### config.mk
export PLATFORM = ihp-sg13g2
export DESIGN_NAME = pipeline_hazard_ctrl
export DESIGN_NICKNAME = d
export VERILOG_FILES = /design/src/rtl/pipeline_hazard_ctrl_pkg.sv /design/src/rtl/md_busy_timer.sv /design/src/rtl/pipeline_hazard_ctrl.sv
export SDC_FILE = /design/constraint.sdc
export NUM_CORES = 1
export LEC_CHECK = 0
export ABC_AREA = 0
export CAP_MARGIN = 40
export CELL_PAD_IN_SITES_DETAIL_PLACEMENT = 0
export CELL_PAD_IN_SITES_GLOBAL_PLACEMENT = 1
export CORE_ASPECT_RATIO = 0.9
export CORE_UTILIZATION = 54
export CTS_CLUSTER_DIAMETER = 60
export CTS_CLUSTER_SIZE = 8
export DETAILED_ROUTE_END_ITERATION = 10
export DONT_BUFFER_PORTS = 1
export PLACE_DENSITY = 0.9
export SYNTH_ARGS = -nofsm -noshare
export SYNTH_HDL_FRONTEND = slang
export SYNTH_HIERARCHICAL = 1
export SYNTH_SLANG_ARGS = --single-unit
### constraint.sdc
create_clock -name clk -period 2.2 [get_ports clk]
set_input_delay 0 -clock clk [delete_from_list [all_inputs] [get_ports clk]]
set_output_delay 0 -clock clk [all_outputs]
set_load 0.02 [all_outputs]
### src/rtl/pipeline_hazard_ctrl_pkg.sv
// rtl/pipeline_hazard_ctrl_pkg.sv - shared types and helpers for the pipeline hazard controller
package pipeline_hazard_ctrl_pkg;

    typedef enum logic {
        ST_RUN  = 1'b0,
        ST_HALT = 1'b1
    } state_t;

    localparam logic [4:0] REG_ZERO = 5'd0;
    localparam int         MD_CNT_W = 8;

    // A load into $zero never creates a real dependency, so it is excluded.
    function automatic logic is_load_use(
        input logic       ex_mem_read,
        input logic [4:0] ex_rt,
        input logic [4:0] id_rs,
        input logic [4:0] id_rt,
        input logic       id_uses_rs,
        input logic       id_uses_rt
    );
        return ex_mem_read && (ex_rt != REG_ZERO) &&
               ((id_uses_rs && (id_rs == ex_rt)) || (id_uses_rt && (id_rt == ex_rt)));
    endfunction

endpackage

### src/rtl/md_busy_timer.sv
// rtl/md_busy_timer.sv - HI/LO occupancy timer for multiply/divide
// Ports: clk, rst_n (async active-low), md_start (load MD_LAT), md_busy (count non-zero).
module md_busy_timer
    import pipeline_hazard_ctrl_pkg::*;
#(
    parameter int MD_LAT = 32
) (
    input  logic clk,
    input  logic rst_n,
    input  logic md_start,
    output logic md_busy
);

    localparam logic [MD_CNT_W-1:0] LAT = MD_CNT_W'(MD_LAT);

    logic [MD_CNT_W-1:0] md_cnt_q, md_cnt_d;

    // A new mult/div restarts the window even while a previous one is in flight.
    always_comb begin
        md_cnt_d = md_cnt_q;
        if (md_start) begin
            md_cnt_d = LAT;
        end else if (md_cnt_q != '0) begin
            md_cnt_d = md_cnt_q - MD_CNT_W'(1);
        end
    end

    always_ff @(posedge clk or negedge rst_n) begin
        if (!rst_n) begin
            md_cnt_q <= '0;
        end else begin
            md_cnt_q <= md_cnt_d;
        end
    end

    assign md_busy = (md_cnt_q != '0);

endmodule

### src/rtl/pipeline_hazard_ctrl.sv
// rtl/pipeline_hazard_ctrl.sv - front-of-pipeline stall/flush/halt sequencer with perf counters
// Ports: hazard inputs from ID/EX (id_*, ex_*, md_start), go resumes from halt;
//        outputs pc_en, if_id_en, if_id_flush, id_ex_flush, md_busy, halted,
//        saturating stall_cnt / flush_cnt.
module pipeline_hazard_ctrl
    import pipeline_hazard_ctrl_pkg::*;
#(
    parameter int MD_LAT = 32,
    parameter int CNT_W  = 32
) (
    input  logic             clk,
    input  logic             rst_n,
    input  logic [4:0]       id_rs,
    input  logic [4:0]       id_rt,
    input  logic             id_uses_rs,
    input  logic             id_uses_rt,
    input  logic             id_reads_hilo,
    input  logic             id_syscall,
    input  logic             id_branch_taken,
    input  logic             ex_mem_read,
    input  logic [4:0]       ex_rt,
    input  logic             md_start,
    input  logic             go,
    output logic             pc_en,
    output logic             if_id_en,
    output logic             if_id_flush,
    output logic             id_ex_flush,
    output logic             md_busy,
    output logic             halted,
    output logic [CNT_W-1:0] stall_cnt,
    output logic [CNT_W-1:0] flush_cnt
);

    state_t            state_q, state_d;
    logic              resume_q, resume_d;
    logic [CNT_W-1:0]  stall_cnt_q, stall_cnt_d;
    logic [CNT_W-1:0]  flush_cnt_q, flush_cnt_d;
    logic              load_use;
    logic              stall;

    md_busy_timer #(.MD_LAT(MD_LAT)) u_md_busy_timer (
        .clk      (clk),
        .rst_n    (rst_n),
        .md_start (md_start),
        .md_busy  (md_busy)
    );

    assign load_use = is_load_use(ex_mem_read, ex_rt, id_rs, id_rt, id_uses_rs, id_uses_rt);
    assign stall    = load_use || (id_reads_hilo && md_busy);

    // resume_q marks the first RUN cycle after a halt: the syscall still sitting in
    // IF/ID must be flushed rather than re-executed. If a hazard stalls that cycle,
    // the flush is deferred until the stall clears.
    always_comb begin
        state_d     = state_q;
        resume_d    = resume_q;
        pc_en       = 1'b1;
        if_id_en    = 1'b1;
        if_id_flush = 1'b0;
        id_ex_flush = 1'b0;
        case (state_q)
            ST_HALT: begin
                pc_en       = 1'b0;
                if_id_en    = 1'b0;
                id_ex_flush = 1'b1;
                if (go) begin
                    state_d  = ST_RUN;
                    resume_d = 1'b1;
                end
            end
            default: begin
                if (stall) begin
                    pc_en       = 1'b0;
                    if_id_en    = 1'b0;
                    id_ex_flush = 1'b1;
                end else if (resume_q) begin
                    if_id_flush = 1'b1;
                    resume_d    = 1'b0;
                end else if (id_syscall) begin
                    pc_en    = 1'b0;
                    if_id_en = 1'b0;
                    state_d  = ST_HALT;
                end else if (id_branch_taken) begin
                    if_id_flush = 1'b1;
                end
            end
        endcase
    end

    // Counters stick at all-ones instead of wrapping.
    always_comb begin
        stall_cnt_d = stall_cnt_q;
        flush_cnt_d = flush_cnt_q;
        if (!pc_en && (stall_cnt_q != '1)) begin
            stall_cnt_d = stall_cnt_q + CNT_W'(1);
        end
        if (if_id_flush && (flush_cnt_q != '1)) begin
            flush_cnt_d = flush_cnt_q + CNT_W'(1);
        end
    end

    always_ff @(posedge clk or negedge rst_n) begin
        if (!rst_n) begin
            state_q     <= ST_RUN;
            resume_q    <= 1'b0;
            stall_cnt_q <= '0;
            flush_cnt_q <= '0;
        end else begin
            state_q     <= state_d;
            resume_q    <= resume_d;
            stall_cnt_q <= stall_cnt_d;
            flush_cnt_q <= flush_cnt_d;
        end
    end

    assign halted    = (state_q == ST_HALT);
    assign stall_cnt = stall_cnt_q;
    assign flush_cnt = flush_cnt_q;

endmodule

== Word level (Yosys, flattened, before mapping) ==
Index checks and enable logic that the tools add are counted.
Widths: inputs -> output; s select.

* Add/sub/neg operators: 3
* Equality and inequality tests: 6
* Multiplexer cells: 21
* Reduce and logical (&&, ||, !) cells: 14

{| class="wikitable"
|+ Operators with widths
! kind !! count
|-
| $add 32x1->32 const B || 2
|-
| $ne 32x32->1 const B || 2
|-
| $mux 1 || 19
|-
| $mux 8 || 2
|-
| $eq 5x5->1 || 2
|-
| $reduce_bool 8->1 || 1
|-
| $sub 8x1->8 const B || 1
|-
| $logic_and 1x1->1 || 7
|-
| $reduce_bool 5->1 || 1
|-
| $ne 2x2->1 const B || 2
|-
| $logic_or 1x1->1 || 2
|-
| $reduce_and 2->1 || 1
|-
| $reduce_bool 2->1 || 1
|-
| $logic_not 1->1 || 1
|}

* Register bits after elaboration: 74
* Input bits: 25
* Output and inout bits: 70
* Logic and storage cells: 49

== Depth between registers and ports, before layout ==
Gate-level depths: netlist of the first run.

* Word-level depth: 9
* Depth in mapped cells: 11
* Gate-level depth less buffers: 9

== Cells and area by module ==
The synthesis of the first run kept the hierarchy.

{| class="wikitable"
|+ Modules (own cells, without submodules)
! module !! instances !! cells each !! area each (µm²) !! sequential area each (µm²)
|-
| pipeline_hazard_ctrl || 1 || 325 || 6174.4 || 3233.3
|-
| md_busy_timer || 1 || 43 || 734.8 || 391.9
|}

== Worst setup path before layout of the first run ==
No wires, ideal clock.

* Path type: reg2reg
* Start point: reg u_md_busy_timer.md_cnt_q[1]
* End point: reg stall_cnt_q[12] (netlist: stall_cnt[12])
* Setup time: 127 ps
* Arrival: 1393 ps
* Data required time: 2073 ps
* Slack: 680 ps
* Stages on the path, launching flop included: 11
* Path buffers: 1
* Period minus slack after synthesis: 1520 ps
* Path through: dfrbpq_1 > or3_1 > nor3_1 > inv_1 > a21oi_1 > nand2_1 > a221oi_1 > nor3_2 > buf_1 > nand3_1 > xnor2_1

* Word-level cells in the longest chain between the ends: 7

{| class="wikitable"
|+ Ends and longest elaborated chain
! what !! line !! text
|-
| start, declared || md_busy_timer.sv:16 || <nowiki>logic [MD_CNT_W-1:0] md_cnt_q, md_cnt_d;</nowiki>
|-
| start signal, assigned || md_busy_timer.sv:32 || <nowiki>md_cnt_q <= md_cnt_d;</nowiki>
|-
| $reduce_bool 8->1 || md_busy_timer.sv:36 || <nowiki>assign md_busy = (md_cnt_q != '0);</nowiki>
|-
| net md_busy || pipeline_hazard_ctrl.sv:28 || <nowiki>output logic md_busy,</nowiki>
|-
| $logic_and 1x1->1 || pipeline_hazard_ctrl.sv:49 || <nowiki>assign stall = load_use || (id_reads_hilo && md_busy);</nowiki>
|-
| $logic_or 1x1->1 || pipeline_hazard_ctrl.sv:49 ||
|-
| $mux 1 || pipeline_hazard_ctrl.sv:72 || <nowiki>if (stall) begin</nowiki>
|-
| $mux 1 || pipeline_hazard_ctrl.sv:61 || <nowiki>case (state_q)</nowiki>
|-
| $logic_not 1->1 || pipeline_hazard_ctrl.sv:94 || <nowiki>if (!pc_en && (stall_cnt_q != '1)) begin</nowiki>
|-
| $logic_and 1x1->1 || pipeline_hazard_ctrl.sv:94 ||
|-
| end signal, assigned || pipeline_hazard_ctrl.sv:111 || <nowiki>stall_cnt_q <= stall_cnt_d;</nowiki>
|-
| end, declared || pipeline_hazard_ctrl.sv:36 || <nowiki>logic [CNT_W-1:0] stall_cnt_q, stall_cnt_d;</nowiki>
|}

The timed path passes the listed nets, and every way through them passes these cells.
A chain may end at the register's enable or synchronous reset.

== Final worst setup path of the first run ==
* Start point: reg u_md_busy_timer.md_cnt_q[1]
* End point: reg state_q (netlist: halted)

* Word-level cells in the longest chain between the ends: 5

{| class="wikitable"
|+ Ends and longest elaborated chain
! what !! line !! text
|-
| $reduce_bool 8->1 || md_busy_timer.sv:36 ||
|-
| net md_busy || pipeline_hazard_ctrl.sv:28 ||
|-
| $logic_and 1x1->1 || pipeline_hazard_ctrl.sv:49 ||
|-
| $logic_or 1x1->1 || pipeline_hazard_ctrl.sv:49 ||
|-
| $mux 1 || pipeline_hazard_ctrl.sv:72 ||
|-
| $mux 1 || pipeline_hazard_ctrl.sv:61 ||
|-
| net state_d || pipeline_hazard_ctrl.sv:34 || <nowiki>state_t state_q, state_d;</nowiki>
|-
| end signal, assigned || pipeline_hazard_ctrl.sv:109 || <nowiki>state_q <= state_d;</nowiki>
|-
| end, declared || pipeline_hazard_ctrl.sv:34 ||
|}

The timed path passes the listed nets, and every way through them passes these cells.

==> flow_summary_export.csv, run 1 <==
group,metric,value,unit
outcome,status,"finished, violations left",
outcome,violations,"fanout limit",
layout,nFillCells,618,
grt,grt_start_max_net_pins,75,
route,routed_wl,12.3,mm
placement,io_buffer_count,0,
clock_tree,numCtsBuffers,17,
run,cap_viol_max_count,0,
pwr,powerDensity,486,nW/µm²
route,drt_iter0_drc,136,
floorplan,die_area,21900,µm²
min_path,hold_path_class,"primary input to flip-flop",
timing,hold_viol,0,
floorplan,num_rows,28,
pwr,seqPwrFrac,0.622,
route,drtPass1Iterations,4,
clock_tree,clk_pin_slew,0.03,ns
grt,grt_overflow,0,
floorplan,start_util,0.551,
worst_setup_path,critPathCaptureType,"flip-flop",
grt,antenna_found_initial,0,
yosys,synth_area,6910,µm²
placement,dp_hpwl,8.85,mm
pwr,pwr-share-comb,0.127,
route,drc,0,
worst_setup_path,worstPathArrival,2.27,ns
clock_tree,clockRootBuffer,"buf_4",
grt,grt_pass1_wl,18.8,mm
floorplan,coreArea,12500,µm²
floorplan,die_h,142,µm
worst_setup_path,required,2.41,ns
timing,max_freq,485,MHz
grt,grt_usage,0.0763,
clock_tree,cts_tree,"done",
layout,diodes,0,
timing,fin_tns_setup,0,ns
timing,setup_viol_count_final,0,
timing,min_period_over_period,0.937,
yosys,synth_area_leaders,"dfrbpq_1, xnor2_1, xor2_1",
pwr,p_leak,0.360,µW
worst_setup_path,critical_path_class,"flip-flop to flip-flop",
timing,finalWorstPathRequiredPeriod,2.06,ns
timing,drv_fanout,1,
yosys,syn_nets,393,
yosys,synth_top_area_cell,"dfrbpq_1",
route,via_count,2766,
worst_setup_path,crit_fanout,8,
layout,drive_gt1_frac,0.0624,
yosys,synth_seq_cells,74,
timing,hold_ws,0.00712,ns
timing,slew_violations,0,
floorplan,die_width,154,µm
placement,gp_congestion,0.571,
route,drt-vias-per-instance,6.63,
timing,worst_pin_slew,0.387,ns
pwr,switching_share,0.232,
worst_setup_path,critPathLaunchType,"flip-flop",
yosys,ys_seq_area_frac,0.525,
yosys,synth_top_area_frac,0.525,
clock_tree,clockBufferDepth,2,
pwr,vdd_drop_max,5760,µV
pwr,power_frac_clock,0.252,
clock_tree,clk_latency,0.33,ns
grt,first_global_vias,2754,
layout,area_growth,8.43,%
route,avgRoutedWirePerCell,29.4,µm
route,ant_nets,0,
floorplan,tap_cells,0,
pwr,p_switching,845,µW
clock_tree,h-tree-depth,4,
timing,slew_headroom,0.846,
layout,nNetsFinal,438,
yosys,syn_area_per_cell,18.8,µm²
pwr,p_int,2800,µW
yosys,yosysWarnings,4,
yosys,yosysUniqueCellTypes,33,
yosys,netlist_instances,368,
timing,finClkSkew,0.00395,ns
clock_tree,cts.sinks,74,
floorplan,io_pins,95,
[registers in the layout (all words and copies together), names as in the netlist]
signal / count
flush_cnt: 32
stall_cnt: 32
u_md_busy_timer/md_cnt_q: 8
halted: 1
resume_q: 1
[synthesized netlist by cell type, drive strengths merged]
| cell type | instances |
|---|---|
| a21o | 1 |
| xor2 | 32 |
| inv | 19 |
| and4 | 9 |
| nor4 | 19 |
| nand2 | 21 |
| a22oi | 1 |
| xnor2 | 37 |
| mux2 | 2 |
| a21oi | 7 |
| nand3b | 4 |
| a221oi | 1 |
| and3 | 7 |
| nand3 | 24 |
| or2 | 3 |
| or4 | 3 |
| nor3 | 25 |
| nor2 | 9 |
| nand2b | 4 |
| o21ai | 12 |
| nand4 | 22 |
| dfrbpq | 74 |
| buf | 13 |
| or3 | 4 |
| nor2b | 2 |
| and2 | 13 |
[critical path, cell delays in order (launching register included)]
cell and delay [ns]:
dfrbpq_1 0.23, or3_1 0.23, nor3_1 0.17, inv_1 0.16, a21oi_2 0.13, o21ai_1 0.07, buf_4 0.10, buf_1 0.18
buf_1 0.15, o21ai_1 0.12, dlygate4sd3_1 0.40
[per-layer routing]
| layer | track usage | wire [µm] | vias up |
|---|---|---|---|
| Metal4 | 0 | 120 | 2 |
| Metal5 | 0 | 10 | - |
| Metal2 | 0.197 | 6740 | 1265 |
| Metal1 | - | - | 1459 |
| Metal3 | 0.118 | 5390 | 40 |
[cells in the final DEF (no fill, tap or decap)]
cell type      instances
a21o_1                 1
nand3b_1               4
nand2b_1               3
a221oi_1               1
nand4_1               22
dlygate4sd3_1          7
or3_1                  4
a21oi_2                2
nor2_1                 9
xnor2_1               37
nor4_2                 3
or4_1                  3
nor3_2                 1
dfrbpq_1              74
nor4_1                16
and3_1                 7
inv_1                 25
nor2b_1                2
a21oi_1                5
and4_1                 9
nand3_1               24
buf_8                 16
nor3_1                24
xor2_1                32
mux2_1                 2
and2_1                13
buf_1                 30
o21ai_1               12
buf_4                  3
a22oi_1                1
nand2b_2               1
or2_1                  3
nand2_1               21
[power by group through the flow]
| stage | clock [µW] | combinational, µW | sequential [µW] |
|---|---|---|---|
| finish | 917 | 461 | 2270 |
| global route | 992 | 517 | 2290 |
| CTS | 933 | 445 | 2280 |
| detailed placement | 0 | 404 | 2290 |
| global placement | 0 | 395 | 2280 |
| floorplan | 0 | 386 | 2240 |
[final cells by class]
| class | count | area [µm²] | area share |
|---|---|---|---|
| Clock buffer | 17 | 392 | 0.0523 |
| Clock inverter | 6 | 32.7 | 0.00436 |
| Inverter | 19 | 103 | 0.0138 |
| Multi-Input combinational cell | 262 | 2980 | 0.397 |
| Sequential cell | 74 | 3630 | 0.484 |
| Timing Repair Buffer | 39 | 361 | 0.0482 |
[per-stage QoR]
stage               std cells  setup slack, ns  total power, µW  area, µm²   util
floorplan                 368            0.680             2620       6910      -
global placement          370            0.406             2680       6820  0.543
detailed placement        370            0.286             2690       6820  0.543
CTS                       400           0.0275             3660       7360  0.586
global route              417         -0.00188             3800       7490  0.597
finish                    417            0.139             3640       7490  0.597
[logic make-up after synthesis]
| group | synth area share |
|---|---|
| AOI/OAI and AO/OA | 0.0312 |
| xor gates and xnor gates | 0.145 |
| buffers and inverters | 0.0452 |
| DFF | 0.525 |
| muxes | 0.00525 |
| and+or+nand+nor | 0.249 |
[what timing repair did]
action / in CTS / in global routing
resized for setup: 0 / 1
hold buffers: 7 / 0
setup buffers: 0 / 3
hold endpoints to repair: 87 / 0
setup endpoints to repair: 0 / 1
[path summary, 6_finish.rpt]
kind	startpoint	to	slack [ns]	cells past startpoint
setup / recovery	u_md_busy_timer/md_cnt_q[1]	halted	0.14	10
hold / removal	id_reads_hilo	flush_cnt[17]	0.007	5
setup reg to reg	u_md_busy_timer/md_cnt_q[1]	halted	0.14	10
hold reg to reg	u_md_busy_timer/md_cnt_q[7]	u_md_busy_timer/md_cnt_q[7]	0.29	2
max in group asynchronous	rst_n	stall_cnt[2]	1.38	4
min in group asynchronous	rst_n	flush_cnt[8]	0.46	3
No activity file was read; power rests on OpenSTA's default activity.
==> inputs of run 2 (changes only) <==
--- a/config.mk
+++ b/config.mk
@@ -15,7 +15,7 @@
 export CTS_CLUSTER_SIZE = 8
 export DETAILED_ROUTE_END_ITERATION = 10
 export DONT_BUFFER_PORTS = 1
-export PLACE_DENSITY = 0.9
+export PLACE_DENSITY_LB_ADDON = 0.1
 export SYNTH_ARGS = -nofsm -noshare
 export SYNTH_HDL_FRONTEND = slang
 export SYNTH_HIERARCHICAL = 1
==> run 2 against run 1 <==
The flow still finishes with violations (fanout limit). Maximum frequency rose by 8.9%. Final cell count fell by 1.4%. Critical path depth fell by 2. Critical path type unchanged. Critical endpoint unchanged. Highest routed layer is now Metal4.
==> flow_summary_export.csv, run 2 (synthesis gave the netlist of run 1 again) <==
group,metric,value,unit
outcome,status,"finished, violations left",
outcome,violations,"fanout limit",
layout,diodes,0,
layout,design_area,7440,µm²
clock_tree,clk_pin_slew,0.03,ns
worst_setup_path,critPathLaunchType,"flip-flop",
layout,utilization,0.593,
grt,grt_usage,0.0781,
clock_tree,cts.sinks,74,
run,cap_viol_max_count,0,
timing,slew_violations,0,
timing,rsz0062_at_grt,"false",
timing,max_freq,528,MHz
floorplan,die_width,154,µm
floorplan,start_util,0.551,
layout,final_common_cell,"dfrbpq_1",
placement,io_buffer_count,0,
placement,gp_congestion,0.586,
clock_tree,clockBufferDepth,2,
timing,worst_pin_slew,0.424,ns
pwr,powerDensity,489,nW/µm²
min_path,whs_endpoint,"resume_q",
timing,fin_tns_setup,0,ns
timing,setup_viol_count_final,0,
min_path,hold_path_startpoint,"id_reads_hilo",
min_path,hold_path_depth,3,
worst_setup_path,critPathBufInv,3,
timing,finalWorstPathRequiredPeriod,1.89,ns
worst_setup_path,crit_fanout,7,
floorplan,tap_cells,0,
grt,grt_overflow,0,
timing,finClkSkew,0.00808,ns
clock_tree,h-tree-depth,4,
floorplan,die_h,142,µm
clock_tree,numCtsBuffers,17,
worst_setup_path,critical_path_class,"flip-flop to flip-flop",
worst_setup_path,reg2reg_depth,8,
clock_tree,cts_tree,"done",
route,routed_wl,12.2,mm
grt,grt_start_max_net_pins,75,
worst_setup_path,required,2.41,ns
worst_setup_path,path_cells,"or3_1, nor3_1, inv_1, a21oi_1, o21ai_1, buf_2, o21ai_1, dlygate4sd3_1",
route,drtPass1Iterations,4,
min_path,hold_path_class,"primary input to flip-flop",
worst_setup_path,rr_startpoint,"u_md_busy_timer/md_cnt_q[1]",
layout,drive_gt1_frac,0.0608,
worst_setup_path,critPathCaptureType,"flip-flop",
worst_setup_path,cp_common_cell,"o21ai_1",
grt,grt_pass1_wl,19.1,mm
placement,dpl_cell_area,6800,µm²
route,via_count,2752,
layout,final_cells,411,
clock_tree,clk_latency,0.34,ns
worst_setup_path,cpPeakStageDelay,0.38,ns
floorplan,io_pins,95,
floorplan,coreArea,12500,µm²
route,drc,0,
floorplan,die_area,21900,µm²
timing,min_period_over_period,0.861,
worst_setup_path,r2r_slack,0.31,ns
route,avgRoutedWirePerCell,29.8,µm
worst_setup_path,reg2reg_to,"halted",
pwr,fin_total_pwr,3640,µW
placement,dp_hpwl,8.71,mm
pwr,vdd_drop_max,5950,µV
worst_setup_path,worst_path_dominant_cell_family,"buffers and inverters",
worst_setup_path,worstPathArrival,2.11,ns
route,drt-vias-per-instance,6.70,
timing,hold_viol,0,
layout,nFillCells,627,
placement,dp.cells,368,
floorplan,num_rows,28,
grt,first_global_vias,2825,
timing,drv_fanout,1,
worst_setup_path,slowest_stage,"dlygate4sd3_1",
grt,antenna_found_initial,0,
clock_tree,clockRootBuffer,"buf_4",
layout,final_cell_mix,"dfrbpq_1, xnor2_1, xor2_1, inv_1",
layout,area_growth,7.64,%
layout,nNetsFinal,432,
route,drt_iter0_drc,124,
route,ant_nets,0,
timing,slew_headroom,0.831,
pwr,p_leak,0.361,µW
## run 2: worst max-delay path by stage
stage | from | end | slack (ns) | depth (start not counted)
final | u_md_busy_timer/md_cnt_q[1] | halted | 0.31 | 8
after detailed placement | u_md_busy_timer/md_cnt_q[1] | stall_cnt[30] | 0.37 | 10
after floorplan | u_md_busy_timer/md_cnt_q[1] | stall_cnt[12] | 0.68 | 10
after CTS | rst_n | flush_cnt[15] | 0.22 | 1
after global placement | u_md_busy_timer/md_cnt_q[1] | stall_cnt[30] | 0.44 | 10
after global routing | u_md_busy_timer/md_cnt_q[1] | pc_en | 0.13 | 8
## run 2: repair_timing
item                      CTS  global route
hold buffers                7             0
resized for setup           0             0
setup buffers               0             0
hold endpoints to repair   87             0
## run 2: area by class of cell
type,count,area (µm²),share of cell area
timing repair buffer,33,312,0.0420
clock buffer,17,392,0.0527
clock inverter,6,32.7,0.00439
inverter,19,103,0.0139
sequential,74,3630,0.487
multi-input combinational,262,2970,0.400
## run 2: worst reg2reg max path, stage delays in order, from the launching register on
cell and delay, ns:
dfrbpq_1 0.24, or3_1 0.23, nor3_1 0.16, inv_1 0.15, a21oi_1 0.14, o21ai_1 0.20
buf_2 0.17, o21ai_1 0.10, dlygate4sd3_1 0.38
## run 2: layer usage
layer | vias to the layer above | track usage | wire (µm)
Metal1 | 1439 | - | -
Metal2 | 1284 | 0.186 | 6210
Metal3 | 29 | 0.133 | 5910
Metal4 | 0 | 0 | 119
Metal5 | - | 0 | 0
## run 2: power by group
part | switching, µW | internal [µW]
sequential | 220 | 2050
combinational | 263 | 187
clock | 364 | 556
## run 2: through the flow
step / hold slack, ns / setup slack (ns)
3_3_place_gp: 0.0588 / 0.435
3_5_place_dp: 0.0610 / 0.367
5_1_grt: 0.0845 / 0.132
6_report: 0.0628 / 0.307
2_1_floorplan: 0.0527 / 0.680
4_1_cts: 0.0768 / 0.216
==> inputs of run 3 (changes only) <==
--- a/config.mk
+++ b/config.mk
@@ -10,7 +10,7 @@
 export CELL_PAD_IN_SITES_DETAIL_PLACEMENT = 0
 export CELL_PAD_IN_SITES_GLOBAL_PLACEMENT = 1
 export CORE_ASPECT_RATIO = 0.9
-export CORE_UTILIZATION = 54
+export CORE_UTILIZATION = 45
 export CTS_CLUSTER_DIAMETER = 60
 export CTS_CLUSTER_SIZE = 8
 export DETAILED_ROUTE_END_ITERATION = 10
==> constraint.sdc (replaced) <==
create_clock -name clk -period 1.5 [get_ports clk]
set_input_delay 0 -clock clk [delete_from_list [all_inputs] [get_ports clk]]
set_output_delay 0 -clock clk [all_outputs]
set_load 0.02 [all_outputs]
==> run 3 against run 2 <==
The run ends with fanout limit, setup timing unresolved. Combinational power rose to 3.0 times the previous value. First-iteration DRC count fell by 8.1%. Clock skew fell by 0.0040 ns. Die area rose by 15%. Power rose by 59%. Final cell count rose by 23%. Count of clock-buffer cells in the layout did not move. Register-to-register slack got worse by 0.30 ns. Sequential share of layout area fell by 6.4 points. Critical path type is now flip-flop to output port.
==> flow_summary_export.csv, run 3 (synthesis gave the netlist of run 1 again) <==
group,metric,value,unit
placement,gp_congestion,0.553,
timing,slew_violations,0,
pwr,vdd_drop_max,5700,µV
clock_tree,h-tree-depth,4,
route,ant_nets,0,
min_path,hold_path_class,"primary input to flip-flop",
timing,finalWorstPathRequiredPeriod,1.50,ns
worst_setup_path,reg2reg_to,"flush_cnt[28]",
route,avgRoutedWirePerCell,27.4,µm
worst_setup_path,cpPeakStageDelay,0.17,ns
placement,dp_hpwl,10.0,mm
floorplan,die_h,153,µm
layout,nNetsFinal,526,
grt,grt_start_max_net_pins,75,
clock_tree,clockBufferDepth,2,
worst_setup_path,worstPathArrival,1.50,ns
clock_tree,clockRootBuffer,"buf_4",
worst_setup_path,reg2reg_depth,11,
clock_tree,cts_tree,"done",
timing,rsz0062_at_grt,"true",
grt,top_usage_layer,"Metal2",
grt,grt_usage,0.0746,
pwr,p_leak,0.437,µW
route,drt-vias-per-instance,6.06,
worst_setup_path,critical_path_class,"flip-flop to output port",
floorplan,die_area,25300,µm²
route,routed_wl,13.9,mm
layout,design_area,8570,µm²
worst_setup_path,critPathBufInv,6,
layout,drive_gt1_frac,0.143,
grt,grt_overflow,0,
route,drt_iter0_drc,114,
run,cap_viol_max_count,0,
grt,first_global_vias,3179,
min_path,hold_path_startpoint,"id_uses_rt",
pwr,powerDensity,674,nW/µm²
pwr,seqPwrFrac,0.532,
outcome,status,"finished, violations left",
layout,final_common_cell,"buf_1",
worst_setup_path,rr_startpoint,"u_md_busy_timer/md_cnt_q[1]",
grt,antenna_found_initial,0,
pwr,fin_total_pwr,5770,µW
layout,diodes,0,
worst_setup_path,crit_fanout,5,
worst_setup_path,worst_path_dominant_cell_family,"buffers and inverters",
outcome,violations,"fanout limit, setup timing",
floorplan,tap_cells,0,
worst_setup_path,r2r_slack,0.01,ns
timing,max_freq,666,MHz
floorplan,start_util,0.468,
route,drc,0,
grt,grtUsagemetal4,0.000361,
floorplan,num_rows,30,
timing,finClkSkew,0.00409,ns
placement,dpl_cell_area,7420,µm²
layout,area_growth,24.0,%
pwr,p_int,4360,µW
worst_setup_path,path_cells,"or3_1, nor3_2, buf_2, inv_4, a21oi_2, o21ai_1, buf_8, buf_16, buf_16, nor2_2, buf_8",
route,via_count,3062,
worst_setup_path,critPathLaunchType,"flip-flop",
clock_tree,clk_latency,0.34,ns
grt,use_metal3,0.127,
worst_setup_path,critPathCaptureType,"output port",
grt,grt_pass1_wl,21.2,mm
timing,hold_viol,0,
placement,io_buffer_count,0,
timing,hold_ws,0.0863,ns
grt,use_metal2,0.177,
clock_tree,numCtsBuffers,17,
timing,slew_headroom,0.901,
min_path,whs_endpoint,"stall_cnt[2]",
pwr,power_frac_clock,0.236,
min_path,hold_path_depth,5,
floorplan,coreArea,14800,µm²
pwr,switching_share,0.244,
route,drtPass1Iterations,4,
worst_setup_path,required,1.50,ns
worst_setup_path,slowest_stage,"dfrbpq_1",
clock_tree,clk_pin_slew,0.03,ns
pwr,p_switching,1410,µW
timing,setup_viol_count_final,1,
layout,final_cell_mix,"buf_1, dfrbpq_1, xnor2_1, xor2_1, nand3_1",
clock_tree,cts.sinks,74,
floorplan,die_width,166,µm
floorplan,io_pins,95,
timing,min_period_over_period,1.00,
timing,worst_pin_slew,0.247,ns
timing,layout_setup_ws,-0.00202,ns
pwr,pwr-share-comb,0.232,
timing,drv_fanout,2,
[run 3: changes by cell type in the layout (fill, tap and decap cells not counted), sizes merged]
cell  before  now
buf       43  137
[run 3: layer usage]
| metal | up-vias | wire length [µm] |
|---|---|---|
| Metal5 | - | 0 |
| Metal4 | 0 | 52 |
| Metal3 | 22 | 6350 |
| Metal2 | 1404 | 7450 |
| Metal1 | 1636 | - |
[run 3: how the worst max path moves through the flow]
stage                                           start  slack [ns]  depth (start not counted)       endpoint
after global routing      u_md_busy_timer/md_cnt_q[2]       -0.13                         11    if_id_flush
after CTS                 u_md_busy_timer/md_cnt_q[4]       0.009                         10    if_id_flush
after floorplan           u_md_busy_timer/md_cnt_q[1]       0.002                         10  stall_cnt[12]
after global placement    u_md_busy_timer/md_cnt_q[1]        0.04                         10  stall_cnt[14]
after detailed placement  u_md_busy_timer/md_cnt_q[1]        0.02                         10  stall_cnt[14]
final                     u_md_busy_timer/md_cnt_q[1]      -0.002                         11    if_id_flush
[run 3: area by class of cell]
cell class	instances	area, µm²
clock inverters	6	32.7
clock buffers	17	392
inverters	19	112
fillers	771	6190
repair buffers	127	1210
flip-flops and latches	74	3630
multi-input cells	262	3190
[run 3: worst min-delay path, cell delays in order]
cell	delay, ns
and2_1	0.07
a221oi_1	0.13
nor3_2	0.07
nand3_1	0.06
xnor2_1	0.06
[run 3: timing repair]
action                                  CTS  global route
setup buffers                            16            11
endpoints found under the hold margin    89            74
pin swaps                                 3             7
hold buffers                              6             2
endpoints found under the setup margin    5            52
gates resized for setup                   7            45
[run 3: power by group through the flow]
| stage | Sequential [µW] | Clock [µW] | Combinational (µW) |
|---|---|---|---|
| global placement | 3100 | 0 | 1010 |
| global route | 3090 | 1480 | 1470 |
| detailed placement | 3100 | 0 | 1030 |
| CTS | 3070 | 1390 | 1120 |
| finish | 3070 | 1360 | 1340 |
| floorplan | 3280 | 0 | 567 |
[run 3: per-stage QoR]
stage / setup slack [ns] / cells / TNS, ns / utilization
final: -0.00202 / 505 / -0.00202 / 0.581
after global routing: -0.128 / 505 / -1.54 / 0.581
after CTS: 0.00856 / 494 / 0 / 0.549
after detailed placement: 0.0212 / 449 / 0 / 0.503
after global placement: 0.0442 / 449 / 0 / 0.503
after floorplan: 0.00201 / 368 / 0 / -
